$ cat config.mk
export PLATFORM = ihp-sg13g2
export DESIGN_NAME = alu_packet_ctrl_flat
export DESIGN_NICKNAME = d
export VERILOG_FILES = /design/src/rtl/alu_pkg.sv /design/src/rtl/alu_packet_ctrl_if.sv /design/src/rtl/byte_word_shift.sv /design/src/rtl/alu_packet_ctrl.sv /design/src/flat_wrapper.sv
export SDC_FILE = /design/constraint.sdc
export NUM_CORES = 1
export LEC_CHECK = 0
export ABC_AREA = 1
export ABC_CLOCK_PERIOD_IN_PS = 2500
export BUFFER_PORTS_ARGS = -buffer_cell sg13g2_buf_2
export CAP_MARGIN = 30
export CORE_ASPECT_RATIO = 0.5
export CORE_MARGIN = 25
export CORE_UTILIZATION = 30
export CTS_BUF_LIST = sg13g2_buf_4 sg13g2_buf_8 sg13g2_buf_16
export CTS_CLUSTER_SIZE = 7
export DETAILED_ROUTE_END_ITERATION = 10
export HOLD_SLACK_MARGIN = 0.02
export PLACE_DENSITY_LB_ADDON = 0.3
export SKIP_LAST_GASP = 1
export SLEW_MARGIN = 30
export SYNTH_ARGS = -nofsm -noshare
export SYNTH_HDL_FRONTEND = slang
export SYNTH_SLANG_ARGS = --single-unit
$ cat constraint.sdc
create_clock -name clk_i -period 2.5 [get_ports clk_i]
set_input_delay 0.75 -clock clk_i [delete_from_list [all_inputs] [get_ports clk_i]]
set_output_delay 0.75 -clock clk_i [all_outputs]
set_load 0.1 [all_outputs]
$ cat src/rtl/alu_pkg.sv
// Shared constants and types for the UART packet sequencer and its ALU link.
package alu_pkg;

  localparam logic [7:0]  OPC_ECHO = 8'hEC;
  localparam logic [7:0]  OPC_ADD  = 8'hA0;
  localparam logic [7:0]  OPC_MUL  = 8'hA1;
  localparam logic [7:0]  OPC_DIV  = 8'hA2;
  localparam logic [7:0]  ERR_BYTE = 8'hEE;
  localparam logic [15:0] HDR_LEN  = 16'd4;

  typedef enum logic [1:0] {
    ALU_ADD = 2'd0,
    ALU_MUL = 2'd1,
    ALU_DIV = 2'd2
  } alu_op_e;

  typedef enum logic [3:0] {
    HDR0,
    HDR1,
    HDR2,
    HDR3,
    ECHO,
    OPND,
    ALU_REQ,
    ALU_WAIT,
    RESP,
    DRAIN,
    ERR
  } state_e;

  // One request to the ALU core: operation plus accumulator and new operand.
  typedef struct packed {
    alu_op_e     op;
    logic [31:0] a;
    logic [31:0] b;
  } alu_req_t;

  function automatic logic is_arith(input logic [7:0] opc);
    return (opc == OPC_ADD) || (opc == OPC_MUL) || (opc == OPC_DIV);
  endfunction

  function automatic alu_op_e opcode_to_op(input logic [7:0] opc);
    case (opc)
      OPC_MUL: return ALU_MUL;
      OPC_DIV: return ALU_DIV;
      default: return ALU_ADD;
    endcase
  endfunction

endpackage

$ cat src/rtl/alu_packet_ctrl_if.sv
// Byte-stream (RX/TX) and ALU request/result bundle of the packet sequencer.
interface alu_packet_ctrl_if #(
  parameter int unsigned datawidth_p  = 8,
  parameter int unsigned opnd_bytes_p = 4
);
  localparam int unsigned WordW = datawidth_p * opnd_bytes_p;

  logic [datawidth_p-1:0] rx_data_i;
  logic                   rx_valid_i;
  logic                   rx_ready_o;

  logic [datawidth_p-1:0] tx_data_o;
  logic                   tx_valid_o;
  logic                   tx_ready_i;

  logic [1:0]             alu_op_o;
  logic [WordW-1:0]       alu_a_o;
  logic [WordW-1:0]       alu_b_o;
  logic                   alu_valid_o;
  logic                   alu_ready_i;
  logic [WordW-1:0]       alu_result_i;
  logic                   alu_result_valid_i;

  // Controller side.
  modport master (
    input  rx_data_i, rx_valid_i, tx_ready_i,
    input  alu_ready_i, alu_result_i, alu_result_valid_i,
    output rx_ready_o, tx_data_o, tx_valid_o,
    output alu_op_o, alu_a_o, alu_b_o, alu_valid_o
  );

  // UART / ALU side.
  modport slave (
    output rx_data_i, rx_valid_i, tx_ready_i,
    output alu_ready_i, alu_result_i, alu_result_valid_i,
    input  rx_ready_o, tx_data_o, tx_valid_o,
    input  alu_op_o, alu_a_o, alu_b_o, alu_valid_o
  );
endinterface

$ cat src/rtl/byte_word_shift.sv
// Little-endian word assembler/serialiser: bytes shift in at the top, out at the bottom.
module byte_word_shift #(
  parameter int unsigned byte_w_p = 8,
  parameter int unsigned nbytes_p = 4
) (
  input  logic                         clk_i,
  input  logic                         rst_i,
  input  logic                         clr_i,
  input  logic                         load_i,
  input  logic                         shift_in_i,
  input  logic                         shift_out_i,
  input  logic [byte_w_p-1:0]          byte_i,
  input  logic [byte_w_p*nbytes_p-1:0] word_i,
  output logic [byte_w_p*nbytes_p-1:0] word_o,
  output logic [$clog2(nbytes_p)-1:0]  cnt_o
);
  localparam int unsigned WordW = byte_w_p * nbytes_p;
  localparam int unsigned CntW  = $clog2(nbytes_p);

  logic [WordW-1:0] word_q, word_d;
  logic [CntW-1:0]  cnt_q, cnt_d;

  always_comb begin
    word_d = word_q;
    cnt_d  = cnt_q;
    if (load_i) begin
      word_d = word_i;
      cnt_d  = '0;
    end else if (clr_i) begin
      cnt_d  = '0;
    end else if (shift_in_i) begin
      word_d = {byte_i, word_q[WordW-1:byte_w_p]};
      cnt_d  = CntW'(cnt_q + 1'b1);
    end else if (shift_out_i) begin
      word_d = {byte_w_p'(0), word_q[WordW-1:byte_w_p]};
      cnt_d  = CntW'(cnt_q + 1'b1);
    end
  end

  always_ff @(posedge clk_i) begin
    if (rst_i) begin
      word_q <= '0;
      cnt_q  <= '0;
    end else begin
      word_q <= word_d;
      cnt_q  <= cnt_d;
    end
  end

  assign word_o = word_q;
  assign cnt_o  = cnt_q;

endmodule

$ cat src/rtl/alu_packet_ctrl.sv
// Packet sequencer: parses framed RX commands, echoes payloads, drives the ALU
// with a running accumulator and serialises the 32-bit result to TX.
module alu_packet_ctrl
  import alu_pkg::*;
#(
  parameter int unsigned datawidth_p  = 8,
  parameter int unsigned opnd_bytes_p = 4
) (
  input  logic              clk_i,
  input  logic              rst_i,
  alu_packet_ctrl_if.master bus
);
  localparam int unsigned WordW = datawidth_p * opnd_bytes_p;
  localparam int unsigned CntW  = $clog2(opnd_bytes_p);

  state_e                 state_q;
  logic [datawidth_p-1:0] opcode_q;
  logic [datawidth_p-1:0] len_lo_q;
  logic [15:0]            rem_q;
  logic                   first_q;
  logic [WordW-1:0]       acc_q;
  logic [datawidth_p-1:0] tx_data_q;
  logic                   tx_valid_q;
  alu_req_t               req_q;
  logic                   alu_valid_q;

  logic                   rx_ready_c;
  logic                   rx_fire_c;
  logic                   tx_fire_c;
  logic [15:0]            len_c;
  logic [15:0]            rem_hdr_c;
  logic [WordW-1:0]       opnd_c;
  logic                   resp_start_c;
  logic [WordW-1:0]       resp_word_c;
  logic                   sh_clr_c;
  logic                   sh_in_c;
  logic                   sh_out_c;
  logic                   sh_last_c;
  logic [WordW-1:0]       sh_word;
  logic [CntW-1:0]        sh_cnt;

  assign rx_fire_c = bus.rx_valid_i && rx_ready_c;
  assign tx_fire_c = tx_valid_q && bus.tx_ready_i;
  assign len_c     = {bus.rx_data_i, len_lo_q};
  assign rem_hdr_c = 16'(len_c - HDR_LEN);
  assign opnd_c    = {bus.rx_data_i, sh_word[WordW-1:datawidth_p]};
  assign sh_last_c = (sh_cnt == CntW'(opnd_bytes_p - 1));

  // RX acceptance; ECHO and DRAIN stop at the packet boundary so the next header waits.
  always_comb begin
    rx_ready_c = 1'b0;
    if (!rst_i) begin
      case (state_q)
        HDR0, HDR1, HDR2, HDR3, OPND: rx_ready_c = 1'b1;
        ECHO:    rx_ready_c = (rem_q != 16'd0) && (!tx_valid_q || bus.tx_ready_i);
        DRAIN:   rx_ready_c = (rem_q != 16'd0);
        default: rx_ready_c = 1'b0;
      endcase
    end
  end

  // Shared shifter: assembles operands in OPND, serialises the result in RESP.
  always_comb begin
    resp_start_c = 1'b0;
    resp_word_c  = '0;
    sh_clr_c     = 1'b0;
    sh_in_c      = 1'b0;
    sh_out_c     = 1'b0;
    case (state_q)
      HDR3: sh_clr_c = rx_fire_c;
      OPND: begin
        if (rx_fire_c) begin
          if (sh_last_c && first_q && (rem_q == 16'd1)) begin
            resp_start_c = 1'b1;
            resp_word_c  = opnd_c;
          end else begin
            sh_in_c = 1'b1;
          end
        end
      end
      ALU_WAIT: begin
        if (bus.alu_result_valid_i && (rem_q == 16'd0)) begin
          resp_start_c = 1'b1;
          resp_word_c  = bus.alu_result_i;
        end
      end
      RESP:    sh_out_c = tx_fire_c && !sh_last_c;
      default: ;
    endcase
  end

  byte_word_shift #(
    .byte_w_p (datawidth_p),
    .nbytes_p (opnd_bytes_p)
  ) u_shift (
    .clk_i       (clk_i),
    .rst_i       (rst_i),
    .clr_i       (sh_clr_c),
    .load_i      (resp_start_c),
    .shift_in_i  (sh_in_c),
    .shift_out_i (sh_out_c),
    .byte_i      (bus.rx_data_i),
    .word_i      (WordW'(resp_word_c >> datawidth_p)),
    .word_o      (sh_word),
    .cnt_o       (sh_cnt)
  );

  // Sequencer FSM with registered TX and ALU outputs.
  always_ff @(posedge clk_i) begin
    if (rst_i) begin
      state_q     <= HDR0;
      opcode_q    <= '0;
      len_lo_q    <= '0;
      rem_q       <= '0;
      first_q     <= 1'b0;
      acc_q       <= '0;
      tx_data_q   <= '0;
      tx_valid_q  <= 1'b0;
      req_q       <= '{op: ALU_ADD, a: '0, b: '0};
      alu_valid_q <= 1'b0;
    end else begin
      case (state_q)
        HDR0: begin
          if (rx_fire_c) begin
            opcode_q <= bus.rx_data_i;
            state_q  <= HDR1;
          end
        end
        HDR1: begin
          if (rx_fire_c) state_q <= HDR2;
        end
        HDR2: begin
          if (rx_fire_c) begin
            len_lo_q <= bus.rx_data_i;
            state_q  <= HDR3;
          end
        end
        HDR3: begin
          if (rx_fire_c) begin
            rem_q   <= rem_hdr_c;
            first_q <= 1'b1;
            if (len_c < HDR_LEN) begin
              state_q    <= ERR;
              tx_data_q  <= ERR_BYTE;
              tx_valid_q <= 1'b1;
            end else if (opcode_q == OPC_ECHO) begin
              state_q <= (rem_hdr_c == 16'd0) ? HDR0 : ECHO;
            end else if (!is_arith(opcode_q) || (rem_hdr_c == 16'd0) ||
                         (rem_hdr_c[CntW-1:0] != '0)) begin
              state_q <= DRAIN;
            end else begin
              state_q <= OPND;
            end
          end
        end
        ECHO: begin
          if (rx_fire_c) begin
            tx_data_q  <= bus.rx_data_i;
            tx_valid_q <= 1'b1;
            rem_q      <= 16'(rem_q - 16'd1);
          end else if (tx_fire_c) begin
            tx_valid_q <= 1'b0;
            if (rem_q == 16'd0) state_q <= HDR0;
          end
        end
        OPND: begin
          if (rx_fire_c) begin
            rem_q <= 16'(rem_q - 16'd1);
            if (sh_last_c) begin
              if (first_q) begin
                acc_q   <= opnd_c;
                first_q <= 1'b0;
              end else begin
                req_q       <= '{op: opcode_to_op(opcode_q), a: acc_q, b: opnd_c};
                alu_valid_q <= 1'b1;
                state_q     <= ALU_REQ;
              end
            end
            if (resp_start_c) begin
              tx_data_q  <= resp_word_c[datawidth_p-1:0];
              tx_valid_q <= 1'b1;
              state_q    <= RESP;
            end
          end
        end
        ALU_REQ: begin
          if (bus.alu_ready_i) begin
            alu_valid_q <= 1'b0;
            state_q     <= ALU_WAIT;
          end
        end
        ALU_WAIT: begin
          if (bus.alu_result_valid_i) begin
            acc_q   <= bus.alu_result_i;
            state_q <= OPND;
            if (resp_start_c) begin
              tx_data_q  <= resp_word_c[datawidth_p-1:0];
              tx_valid_q <= 1'b1;
              state_q    <= RESP;
            end
          end
        end
        RESP: begin
          if (tx_fire_c) begin
            if (sh_last_c) begin
              tx_valid_q <= 1'b0;
              state_q    <= HDR0;
            end else begin
              tx_data_q <= sh_word[datawidth_p-1:0];
            end
          end
        end
        DRAIN: begin
          if (rem_q == 16'd0) begin
            tx_data_q  <= ERR_BYTE;
            tx_valid_q <= 1'b1;
            state_q    <= ERR;
          end else if (rx_fire_c) begin
            rem_q <= 16'(rem_q - 16'd1);
          end
        end
        ERR: begin
          if (tx_fire_c) begin
            tx_valid_q <= 1'b0;
            state_q    <= HDR0;
          end
        end
        default: state_q <= HDR0;
      endcase
    end
  end

  assign bus.rx_ready_o  = rx_ready_c;
  assign bus.tx_data_o   = tx_data_q;
  assign bus.tx_valid_o  = tx_valid_q;
  assign bus.alu_op_o    = req_q.op;
  assign bus.alu_a_o     = req_q.a;
  assign bus.alu_b_o     = req_q.b;
  assign bus.alu_valid_o = alu_valid_q;

endmodule

$ cat src/flat_wrapper.sv
// flat-port wrapper written by rule: the top's interface ports become plain ports
module alu_packet_ctrl_flat import alu_pkg::*;
#(
  parameter int unsigned datawidth_p  = 8,
  parameter int unsigned opnd_bytes_p = 4
)
  (clk_i, rst_i, bus_rx_data_i, bus_rx_valid_i, bus_tx_ready_i, bus_alu_ready_i, bus_alu_result_i, bus_alu_result_valid_i, bus_rx_ready_o, bus_tx_data_o, bus_tx_valid_o, bus_alu_op_o, bus_alu_a_o, bus_alu_b_o, bus_alu_valid_o);
  alu_packet_ctrl_if #(.datawidth_p(datawidth_p), .opnd_bytes_p(opnd_bytes_p)) bus_i ();
  input  logic clk_i;
  input  logic rst_i;
  input wire logic [$bits(bus_i.rx_data_i)-1:0] bus_rx_data_i;
  input wire logic [$bits(bus_i.rx_valid_i)-1:0] bus_rx_valid_i;
  input wire logic [$bits(bus_i.tx_ready_i)-1:0] bus_tx_ready_i;
  input wire logic [$bits(bus_i.alu_ready_i)-1:0] bus_alu_ready_i;
  input wire logic [$bits(bus_i.alu_result_i)-1:0] bus_alu_result_i;
  input wire logic [$bits(bus_i.alu_result_valid_i)-1:0] bus_alu_result_valid_i;
  output wire logic [$bits(bus_i.rx_ready_o)-1:0] bus_rx_ready_o;
  output wire logic [$bits(bus_i.tx_data_o)-1:0] bus_tx_data_o;
  output wire logic [$bits(bus_i.tx_valid_o)-1:0] bus_tx_valid_o;
  output wire logic [$bits(bus_i.alu_op_o)-1:0] bus_alu_op_o;
  output wire logic [$bits(bus_i.alu_a_o)-1:0] bus_alu_a_o;
  output wire logic [$bits(bus_i.alu_b_o)-1:0] bus_alu_b_o;
  output wire logic [$bits(bus_i.alu_valid_o)-1:0] bus_alu_valid_o;
  assign bus_i.rx_data_i = bus_rx_data_i;
  assign bus_i.rx_valid_i = bus_rx_valid_i;
  assign bus_i.tx_ready_i = bus_tx_ready_i;
  assign bus_i.alu_ready_i = bus_alu_ready_i;
  assign bus_i.alu_result_i = bus_alu_result_i;
  assign bus_i.alu_result_valid_i = bus_alu_result_valid_i;
  assign bus_rx_ready_o = bus_i.rx_ready_o;
  assign bus_tx_data_o = bus_i.tx_data_o;
  assign bus_tx_valid_o = bus_i.tx_valid_o;
  assign bus_alu_op_o = bus_i.alu_op_o;
  assign bus_alu_a_o = bus_i.alu_a_o;
  assign bus_alu_b_o = bus_i.alu_b_o;
  assign bus_alu_valid_o = bus_i.alu_valid_o;
  alu_packet_ctrl #(.datawidth_p(datawidth_p), .opnd_bytes_p(opnd_bytes_p)) u_core (.clk_i(clk_i), .rst_i(rst_i), .bus(bus_i));
endmodule
$ cat ihp-sg13g2_excerpts/config.mk
# From ihp-sg13g2/config.mk (excerpt)
# A value set with ?= is a default, which the design's own settings replace.
export DONT_USE_CELLS += \
sg13g2_lgcp_1 \
sg13g2_sighold \
sg13g2_slgcp_1 \
sg13g2_dfrbp_2
export CORE_MARGIN ?= 17.5
export PLACE_DENSITY ?= 0.65
export MIN_ROUTING_LAYER    ?= Metal2
export MAX_ROUTING_LAYER    ?= Metal5
$ cat ihp-sg13g2_excerpts/tech.lef
# From ihp-sg13g2/lef/sg13g2_tech.lef (excerpt)
LAYER Metal1
  TYPE ROUTING ;
  DIRECTION HORIZONTAL ;
  PITCH 0.42 ;
  WIDTH 0.16 ;
END Metal1
LAYER Metal2
  TYPE ROUTING ;
  DIRECTION VERTICAL ;
  PITCH 0.48 ;
  WIDTH 0.20 ;
END Metal2
LAYER Metal3
  TYPE ROUTING ;
  DIRECTION HORIZONTAL ;
  PITCH 0.42 ;
  WIDTH 0.20 ;
END Metal3
LAYER Metal4
  TYPE ROUTING ;
  DIRECTION VERTICAL ;
  PITCH 0.48 ;
  WIDTH 0.20 ;
END Metal4
LAYER Metal5
  TYPE ROUTING ;
  DIRECTION HORIZONTAL ;
  PITCH 0.42 ;
  WIDTH 0.20 ;
END Metal5
# From ihp-sg13g2/lef/sg13g2_stdcell.lef (excerpt)
SITE CoreSite
  CLASS CORE ;
  SIZE 0.48 BY 3.78 ;
END CoreSite
$ cat ihp-sg13g2_excerpts/setRC.tcl
# From ihp-sg13g2/setRC.tcl (excerpt)
# kohm/um and pF/um, for estimates until the routed wires are extracted.
set_layer_rc -layer Metal2 -resistance 2.53519E-03 -capacitance 1.69121E-04
set_layer_rc -layer Metal3 -resistance 1.54329E-03 -capacitance 1.82832E-04
set_layer_rc -layer Metal4 -resistance 6.31424E-04 -capacitance 1.66454E-04
set_layer_rc -layer Metal5 -resistance 6.84051E-04 -capacitance 8.57431E-05
set_wire_rc -signal -resistance 2.07259E-03 -capacitance 1.73072E-04
set_wire_rc -clock -resistance 2.48603E-03 -capacitance 1.44812E-04
$ cat ihp-sg13g2_excerpts/cells.lib
/* Excerpt of the cell library that the flow read, with its values unchanged. Cells: for some kinds
   of gate, the type with the most total area after synthesis. It also covers part of the worst
   setup path after layout. Delay tables are given for some arcs of that path, cut to the rows and
   columns near its slews and loads. The other tables are samples, cut to their first index points.
   Other cells, attributes and tables are omitted. */
/* ihp-sg13g2/lib/sg13g2_stdcell_typ_1p20V_25C.lib */
library (sg13g2_stdcell_typ_1p20V_25C) {
  delay_model : table_lookup;
  capacitive_load_unit (1,pf);
  leakage_power_unit : "1pW";
  time_unit : "1ns";
  voltage_unit : "1V";
  nom_temperature : 25;
  nom_voltage : 1.2;
  operating_conditions (sg13g2_stdcell_typ_1p20V_25C) {
    process : 1;
    temperature : 25;
    voltage : 1.2;
  }
  lu_table_template (TIMING_DELAY_7x7ds1) {
    variable_1 : input_net_transition;
    variable_2 : total_output_net_capacitance;
  }
  power_lut_template (passive_POWER_7x1ds1) {
    variable_1 : input_transition_time;
  }
  cell (sg13g2_a21oi_1) {
    area : 9.072;
    cell_leakage_power : 114.477;
    pin (Y) {
      direction : "output";
      function : "!((A1*A2)+B1)";
    }
    pin (A1) {
      direction : "input";
      capacitance : 0.00301392;
    }
    pin (A2) {
      direction : "input";
      capacitance : 0.00304949;
    }
    pin (B1) {
      direction : "input";
      capacitance : 0.00287829;
    }
  }
  cell (sg13g2_buf_4) {
    area : 14.5152;
    pin (X) {
      direction : "output";
      function : "A";
      timing () {
        related_pin : "A";
        timing_sense : positive_unate;
        timing_type : combinational;
        cell_fall (TIMING_DELAY_7x7ds1) {
          index_1 ("0.0186, 0.0966");
          index_2 ("0.001, 0.0936");
          values ( \
            "0.0624446, 0.126646", \
            "0.0998451, 0.165055" \
          );
        }
      }
    }
    pin (A) {
      direction : "input";
      capacitance : 0.00370215;
    }
  }
  cell (sg13g2_dfrbpq_1) {
    area : 48.9888;
    cell_leakage_power : 510.516;
    pin (Q) {
      direction : "output";
      function : "IQ";
      timing () {
        related_pin : "CLK";
        timing_sense : non_unate;
        timing_type : rising_edge;
        cell_fall (TIMING_DELAY_7x7ds1) {
          index_1 ("0.0186, 0.0966, 0.174");
          index_2 ("0.0234, 0.039");
          values ( \
            "0.209118, 0.243731", \
            "0.246853, 0.281603", \
            "0.272107, 0.306819" \
          );
        }
      }
    }
    pin (CLK) {
      direction : "input";
      capacitance : 0.00276968;
      internal_power () {
        rise_power (passive_POWER_7x1ds1) {
          index_1 ("0.0186, 0.0966, 0.174");
          values ( \
            "0.0110468, 0.0106605, 0.0106869" \
          );
        }
      }
    }
    pin (D) {
      direction : "input";
      capacitance : 0.00141962;
    }
    pin (RESET_B) {
      direction : "input";
      capacitance : 0.00508666;
    }
    ff (IQ,IQN) {
      clear : "RESET_B'";
      clocked_on : "CLK";
      next_state : "D";
    }
  }
  cell (sg13g2_inv_2) {
    area : 7.2576;
    pin (Y) {
      direction : "output";
      function : "!(A)";
      timing () {
        related_pin : "A";
        timing_sense : negative_unate;
        timing_type : combinational;
        cell_fall (TIMING_DELAY_7x7ds1) {
          index_1 ("0.0186, 0.0966");
          index_2 ("0.001, 0.0468");
          values ( \
            "0.0173028, 0.0716669", \
            "0.0342181, 0.117249" \
          );
        }
      }
    }
    pin (A) {
      direction : "input";
      capacitance : 0.00567488;
    }
  }
  cell (sg13g2_nand3_1) {
    area : 9.072;
    pin (Y) {
      direction : "output";
      function : "!(A*B*C)";
      timing () {
        related_pin : "B";
        timing_sense : negative_unate;
        timing_type : combinational;
        cell_fall (TIMING_DELAY_7x7ds1) {
          index_1 ("0.0186, 0.0966");
          index_2 ("0.001, 0.0234");
          values ( \
            "0.0533148, 0.188643", \
            "0.0793009, 0.223065" \
          );
        }
      }
    }
    pin (A) {
      direction : "input";
      capacitance : 0.00287977;
    }
    pin (B) {
      direction : "input";
      capacitance : 0.00300949;
    }
    pin (C) {
      direction : "input";
      capacitance : 0.00297917;
    }
  }
  cell (sg13g2_nor2_2) {
    area : 10.8864;
    pin (Y) {
      direction : "output";
      function : "!(A+B)";
      timing () {
        related_pin : "A";
        timing_sense : negative_unate;
        timing_type : combinational;
        cell_rise (TIMING_DELAY_7x7ds1) {
          index_1 ("0.0186, 0.0966, 0.174");
          index_2 ("0.001, 0.0234");
          values ( \
            "0.0393946, 0.106203", \
            "0.0627281, 0.136898", \
            "0.0745904, 0.16073" \
          );
        }
      }
    }
    pin (A) {
      direction : "input";
      capacitance : 0.00580332;
    }
    pin (B) {
      direction : "input";
      capacitance : 0.00560432;
    }
  }
  cell (sg13g2_nor3_2) {
    area : 16.3296;
    pin (Y) {
      direction : "output";
      function : "!(A+B+C)";
      timing () {
        related_pin : "B";
        timing_sense : negative_unate;
        timing_type : combinational;
        cell_rise (TIMING_DELAY_7x7ds1) {
          index_1 ("0.0186, 0.0966, 0.174");
          index_2 ("0.001, 0.0468");
          values ( \
            "0.0646975, 0.269395", \
            "0.0892436, 0.298488", \
            "0.103805, 0.324675" \
          );
        }
      }
    }
    pin (A) {
      direction : "input";
      capacitance : 0.00575969;
    }
    pin (B) {
      direction : "input";
      capacitance : 0.0057518;
    }
    pin (C) {
      direction : "input";
      capacitance : 0.00557185;
    }
  }
  cell (sg13g2_o21ai_1) {
    area : 9.072;
    cell_leakage_power : 126.64;
    pin (Y) {
      direction : "output";
      function : "!((A1+A2)*B1)";
    }
    pin (A1) {
      direction : "input";
      capacitance : 0.00337155;
    }
    pin (A2) {
      direction : "input";
      capacitance : 0.0033406;
    }
    pin (B1) {
      direction : "input";
      capacitance : 0.00320963;
    }
  }
}
# Cells and area after synthesis, for the excerpt's cell types
# synth_cells_by_type
cell	count	area_um2
dfrbpq_1	179	8769.0
a21oi_1	192	1741.8
o21ai_1	173	1569.5
nand3_1	34	308.4
buf_4	12	174.2
nor2_2	8	87.1
nor3_2	3	49.0
inv_2	3	21.8
types not in the excerpt (26)	623	4913.9
all cells	1227	17634.7

# Cell delays on the worst setup path of the routed design
# Loads are pin plus wire capacitance. Wire resistance can move a delay away from a plain table lookup.
# layout_launch
path_kind	reg-to-output
launch_clock_arrival_ns	0.2894
# layout_path_arcs
cell	pins	edges	wire_delay_in_ns	in_slew_ns	output_load_pF	cell_delay_ns
dfrbpq_1	CLK -> Q	rise -> fall	0.0000	0.0212	0.0251	0.2140
nor2_2	A -> Y	fall -> rise	0.0002	0.0827	0.0150	0.1040
nand2_2	A -> Y	rise -> fall	0.0001	0.0848	0.0285	0.1161
nor3_2	B -> Y	fall -> rise	0.0003	0.1027	0.0133	0.1468
nand3_1	A -> Y	rise -> fall	0.0001	0.1229	0.0044	0.0984
buf_4	A -> X	fall -> fall	0.0000	0.0815	0.0277	0.1110
nand2_2	A -> Y	fall -> rise	0.0010	0.0364	0.0083	0.0360
nand3_1	B -> Y	rise -> fall	0.0001	0.0416	0.0128	0.1338
nand2_1	A -> Y	fall -> rise	0.0001	0.1311	0.0150	0.1083
inv_2	A -> Y	rise -> fall	0.0002	0.0894	0.0265	0.0768
buf_16	A -> X	fall -> fall	0.0009	0.0602	0.1045	0.1005
# layout_capture
arrival_time_ns	1.5402
t_required_ns	1.7500
path_slack_ns	0.2098

==> results.sh <==
export IMPL_status="complete, but fails checks"
export IMPL_failed_checks="fanout limit"
export IMPL_core_um2=56900
export IMPL_dp_hpwl_um=36400
export IMPL_synth_cells=1227
export IMPL_start_util=0.310
export IMPL_place_congestion=0.488
export IMPL_dieArea_um2=87000
export IMPL_h_tree_depth=5
export IMPL_cts_tree="done"
export IMPL_p_leak_nw=2250
export IMPL_setup_tns_ns=0
export IMPL_yosys_top_cells_count="a21oi_1, dfrbpq_1, o21ai_1"
export IMPL_die_h_um=221
export IMPL_yosys_top_cells_area="dfrbpq_1, a21oi_1, o21ai_1"
export IMPL_grt_max_degree=17
export IMPL_drv_fanout=1
export IMPL_avgSynthCellArea_um2=14.4
export IMPL_crit_family="simple AND/OR/NAND/NOR gates"
export IMPL_drv_slew=0
export IMPL_ioPinCount=123
export IMPL_power_mw=10.0
export IMPL_period_needed_ns=2.29
export IMPL_numCtsBuffers=49
export IMPL_path_clk_slew_ns=0.02
export IMPL_synth_cell_types=34
export IMPL_drc=0
export IMPL_yosysSeqAreaShare=0.497
export IMPL_areaGrowthSynthToFinish_pct=28.0
export IMPL_ys_seq_elements=179
export IMPL_nWellTaps=0
export IMPL_powerDensity_nw_per_um2=443
export IMPL_grt_pass1_vias=9325
export IMPL_crit_path_top_delay_cell="dfrbpq_1"
export IMPL_syn_area_um2=17600
export IMPL_max_stage_delay_ns=0.21
export IMPL_fin_skew_ns=0.00943
export IMPL_max_slew_margin_rel=0.835
export IMPL_synth_top_cell_area_share=0.497
export IMPL_clkLatencyLatePin_ns=0.30
export IMPL_crit_type="flip-flop to output pin"
export IMPL_metal2_length_um=24600
export IMPL_fin_crit_sh=0.916
export IMPL_yosysMostFrequentCell="a21oi_1"
export IMPL_crit_chain="nor2_2, nand2_2, nor3_2, nand3_1, buf_4, nand2_2, nand3_1, nand2_1, inv_2, buf_16"
export IMPL_crit_path_start_kind="flip-flop"
export IMPL_ys_warn_count=1
export IMPL_hp_class="flip-flop to flip-flop"
export IMPL_setup_violations_final=0
export IMPL_grt_overflow=0
export IMPL_grtUsageTotal=0.0675
export IMPL_wirelength_um=45100
export IMPL_ir_drop_v=0.00635
export IMPL_path_max_fanout=6
export IMPL_wl_per_cell_um=27.4
export IMPL_dr_pass1_iters=5
export IMPL_synthFlopType="dfrbpq_1"
export IMPL_route_metal3_wl_um=19300
export IMPL_antenna_found_initial=0
export IMPL_drive_gt1_frac=0.123
export IMPL_placementRows=44
export IMPL_required_ns=1.75
export IMPL_highest_layer="Metal5"
export IMPL_port_buffers=122
export IMPL_max_freq_mhz=437
export IMPL_holdWs_ns=0.286
export IMPL_yosysTopAreaCell="dfrbpq_1"
export IMPL_vias=9278
export IMPL_ant_nets=0
export IMPL_dieWidth_um=393
export IMPL_layout_nets=1682
export IMPL_drtIter0Drc=555
export IMPL_hold_violations=0
export IMPL_vias_per_cell=5.63
export IMPL_grt_pass1_wl_um=67200
export IMPL_clkSinkCount=179
export IMPL_endpoint_kind="output pin"
export IMPL_rsz0062_at_grt="false"
export IMPL_max_clock_path_buffers=3
export IMPL_tightestPinTransition_ns=0.415
export IMPL_cts_root_buf="buf_16"
export IMPL_path_buf_inv=3
export IMPL_wl_metal4_um=1000
export IMPL_crit_arrival_ns=1.54
export IMPL_maxCapViolCount=0
export IMPL_antenna_cells=0
==> worst register-to-register path, delay by kind of cell, from the launching register on <==
family          cells  stage delay (ns)
buf+inv             3             0.49
simple gates       10             1.18
flops               1             0.25
compound gates      2             0.19
==> state kept, by name, summed over array words and instances, names as in the netlist, 2 cells and up <==
register and flops:
u_core.acc_q 32, u_core.bus.alu_a_o 32, u_core.bus.alu_b_o 32, u_core.bus.alu_op_o 2, u_core.bus.tx_data_o 8, u_core.len_lo_q 8, u_core.opcode_q 8, u_core.rem_q 16
u_core.state_q 4, u_core.u_shift.cnt_o 2, u_core.u_shift.word_o 32
==> kinds of logic after synthesis <==
family,Yosys count,synth area share
other cells,1,0.000412
buf+inv,212,0.0901
simple gates,426,0.196
xor+xnor,2,0.00165
flops,179,0.497
compound gates,407,0.215
==> routing by layer <==
metal   vias to the layer above  track usage
Metal1                     4904            -
Metal4                        6      0.00108
Metal2                     4190        0.166
Metal5                        -     0.000739
Metal3                      178        0.108
==> through the flow <==
| stage | worst slack [ns] | cells | cell area [µm²] | util |
|---|---|---|---|---|
| 2_1_floorplan | 0.408 | 1405 | 18900 | - |
| 3_3_place_gp | 0.101 | 1581 | 20200 | 0.356 |
| 3_5_place_dp | 0.0685 | 1581 | 20200 | 0.356 |
| 4_1_cts | 0.0695 | 1645 | 22600 | 0.396 |
| 5_1_grt | 0.0326 | 1647 | 22600 | 0.397 |
| 6_report | 0.210 | 1647 | 22600 | 0.397 |
==> placed cells by master (no fill, tap or decap), types with 34 or more instances in the layout <==
master,count
a21oi_1,192
dfrbpq_1,179
tiehi,179
o21ai_1,173
nand2_1,145
nor2_1,143
buf_1,136
inv_1,133
buf_2,126
buf_16,50
nand3_1,34
a22oi_1,34
==> what timing repair did <==
action                                  CTS  global route
hold buffers                              0             0
setup buffers                             2             2
gates cloned                              0             0
resized for setup                         0             2
pin swaps                                 0             1
endpoints found under the setup margin    1             6
==> final timing paths <==
check / slack, ns / start / depth (start not counted) / endpoint
setup / recovery: 0.21 / u_core.rem_q[0] / 10 / bus_rx_ready_o
setup reg to reg: 0.27 / u_core.state_q[2] / 15 / u_core.bus.tx_data_o[4]
hold / removal: 0.29 / u_core.bus.tx_data_o[4] / 2 / u_core.bus.tx_data_o[4]
hold reg to reg: 0.29 / u_core.bus.tx_data_o[4] / 2 / u_core.bus.tx_data_o[4]
==> power by group <==
group	internal, mW	total [mW]	switching [mW]
logic	0.575	1.67	1.09
registers	4.23	4.35	0.123
clock network	2.85	3.98	1.12
total	7.66	10.0	2.34
==> final cells by class <==
cell class	instances	area [µm²]
fillers	3672	34300
tie cells	179	1300
repair buffers	266	2230
flip-flops and latches	179	8770
clock inverters	13	70.8
multi-input cells	835	7270
inverters	126	711
clock buffers	49	2220
Note: power is estimated with default switching activity, not from simulation.
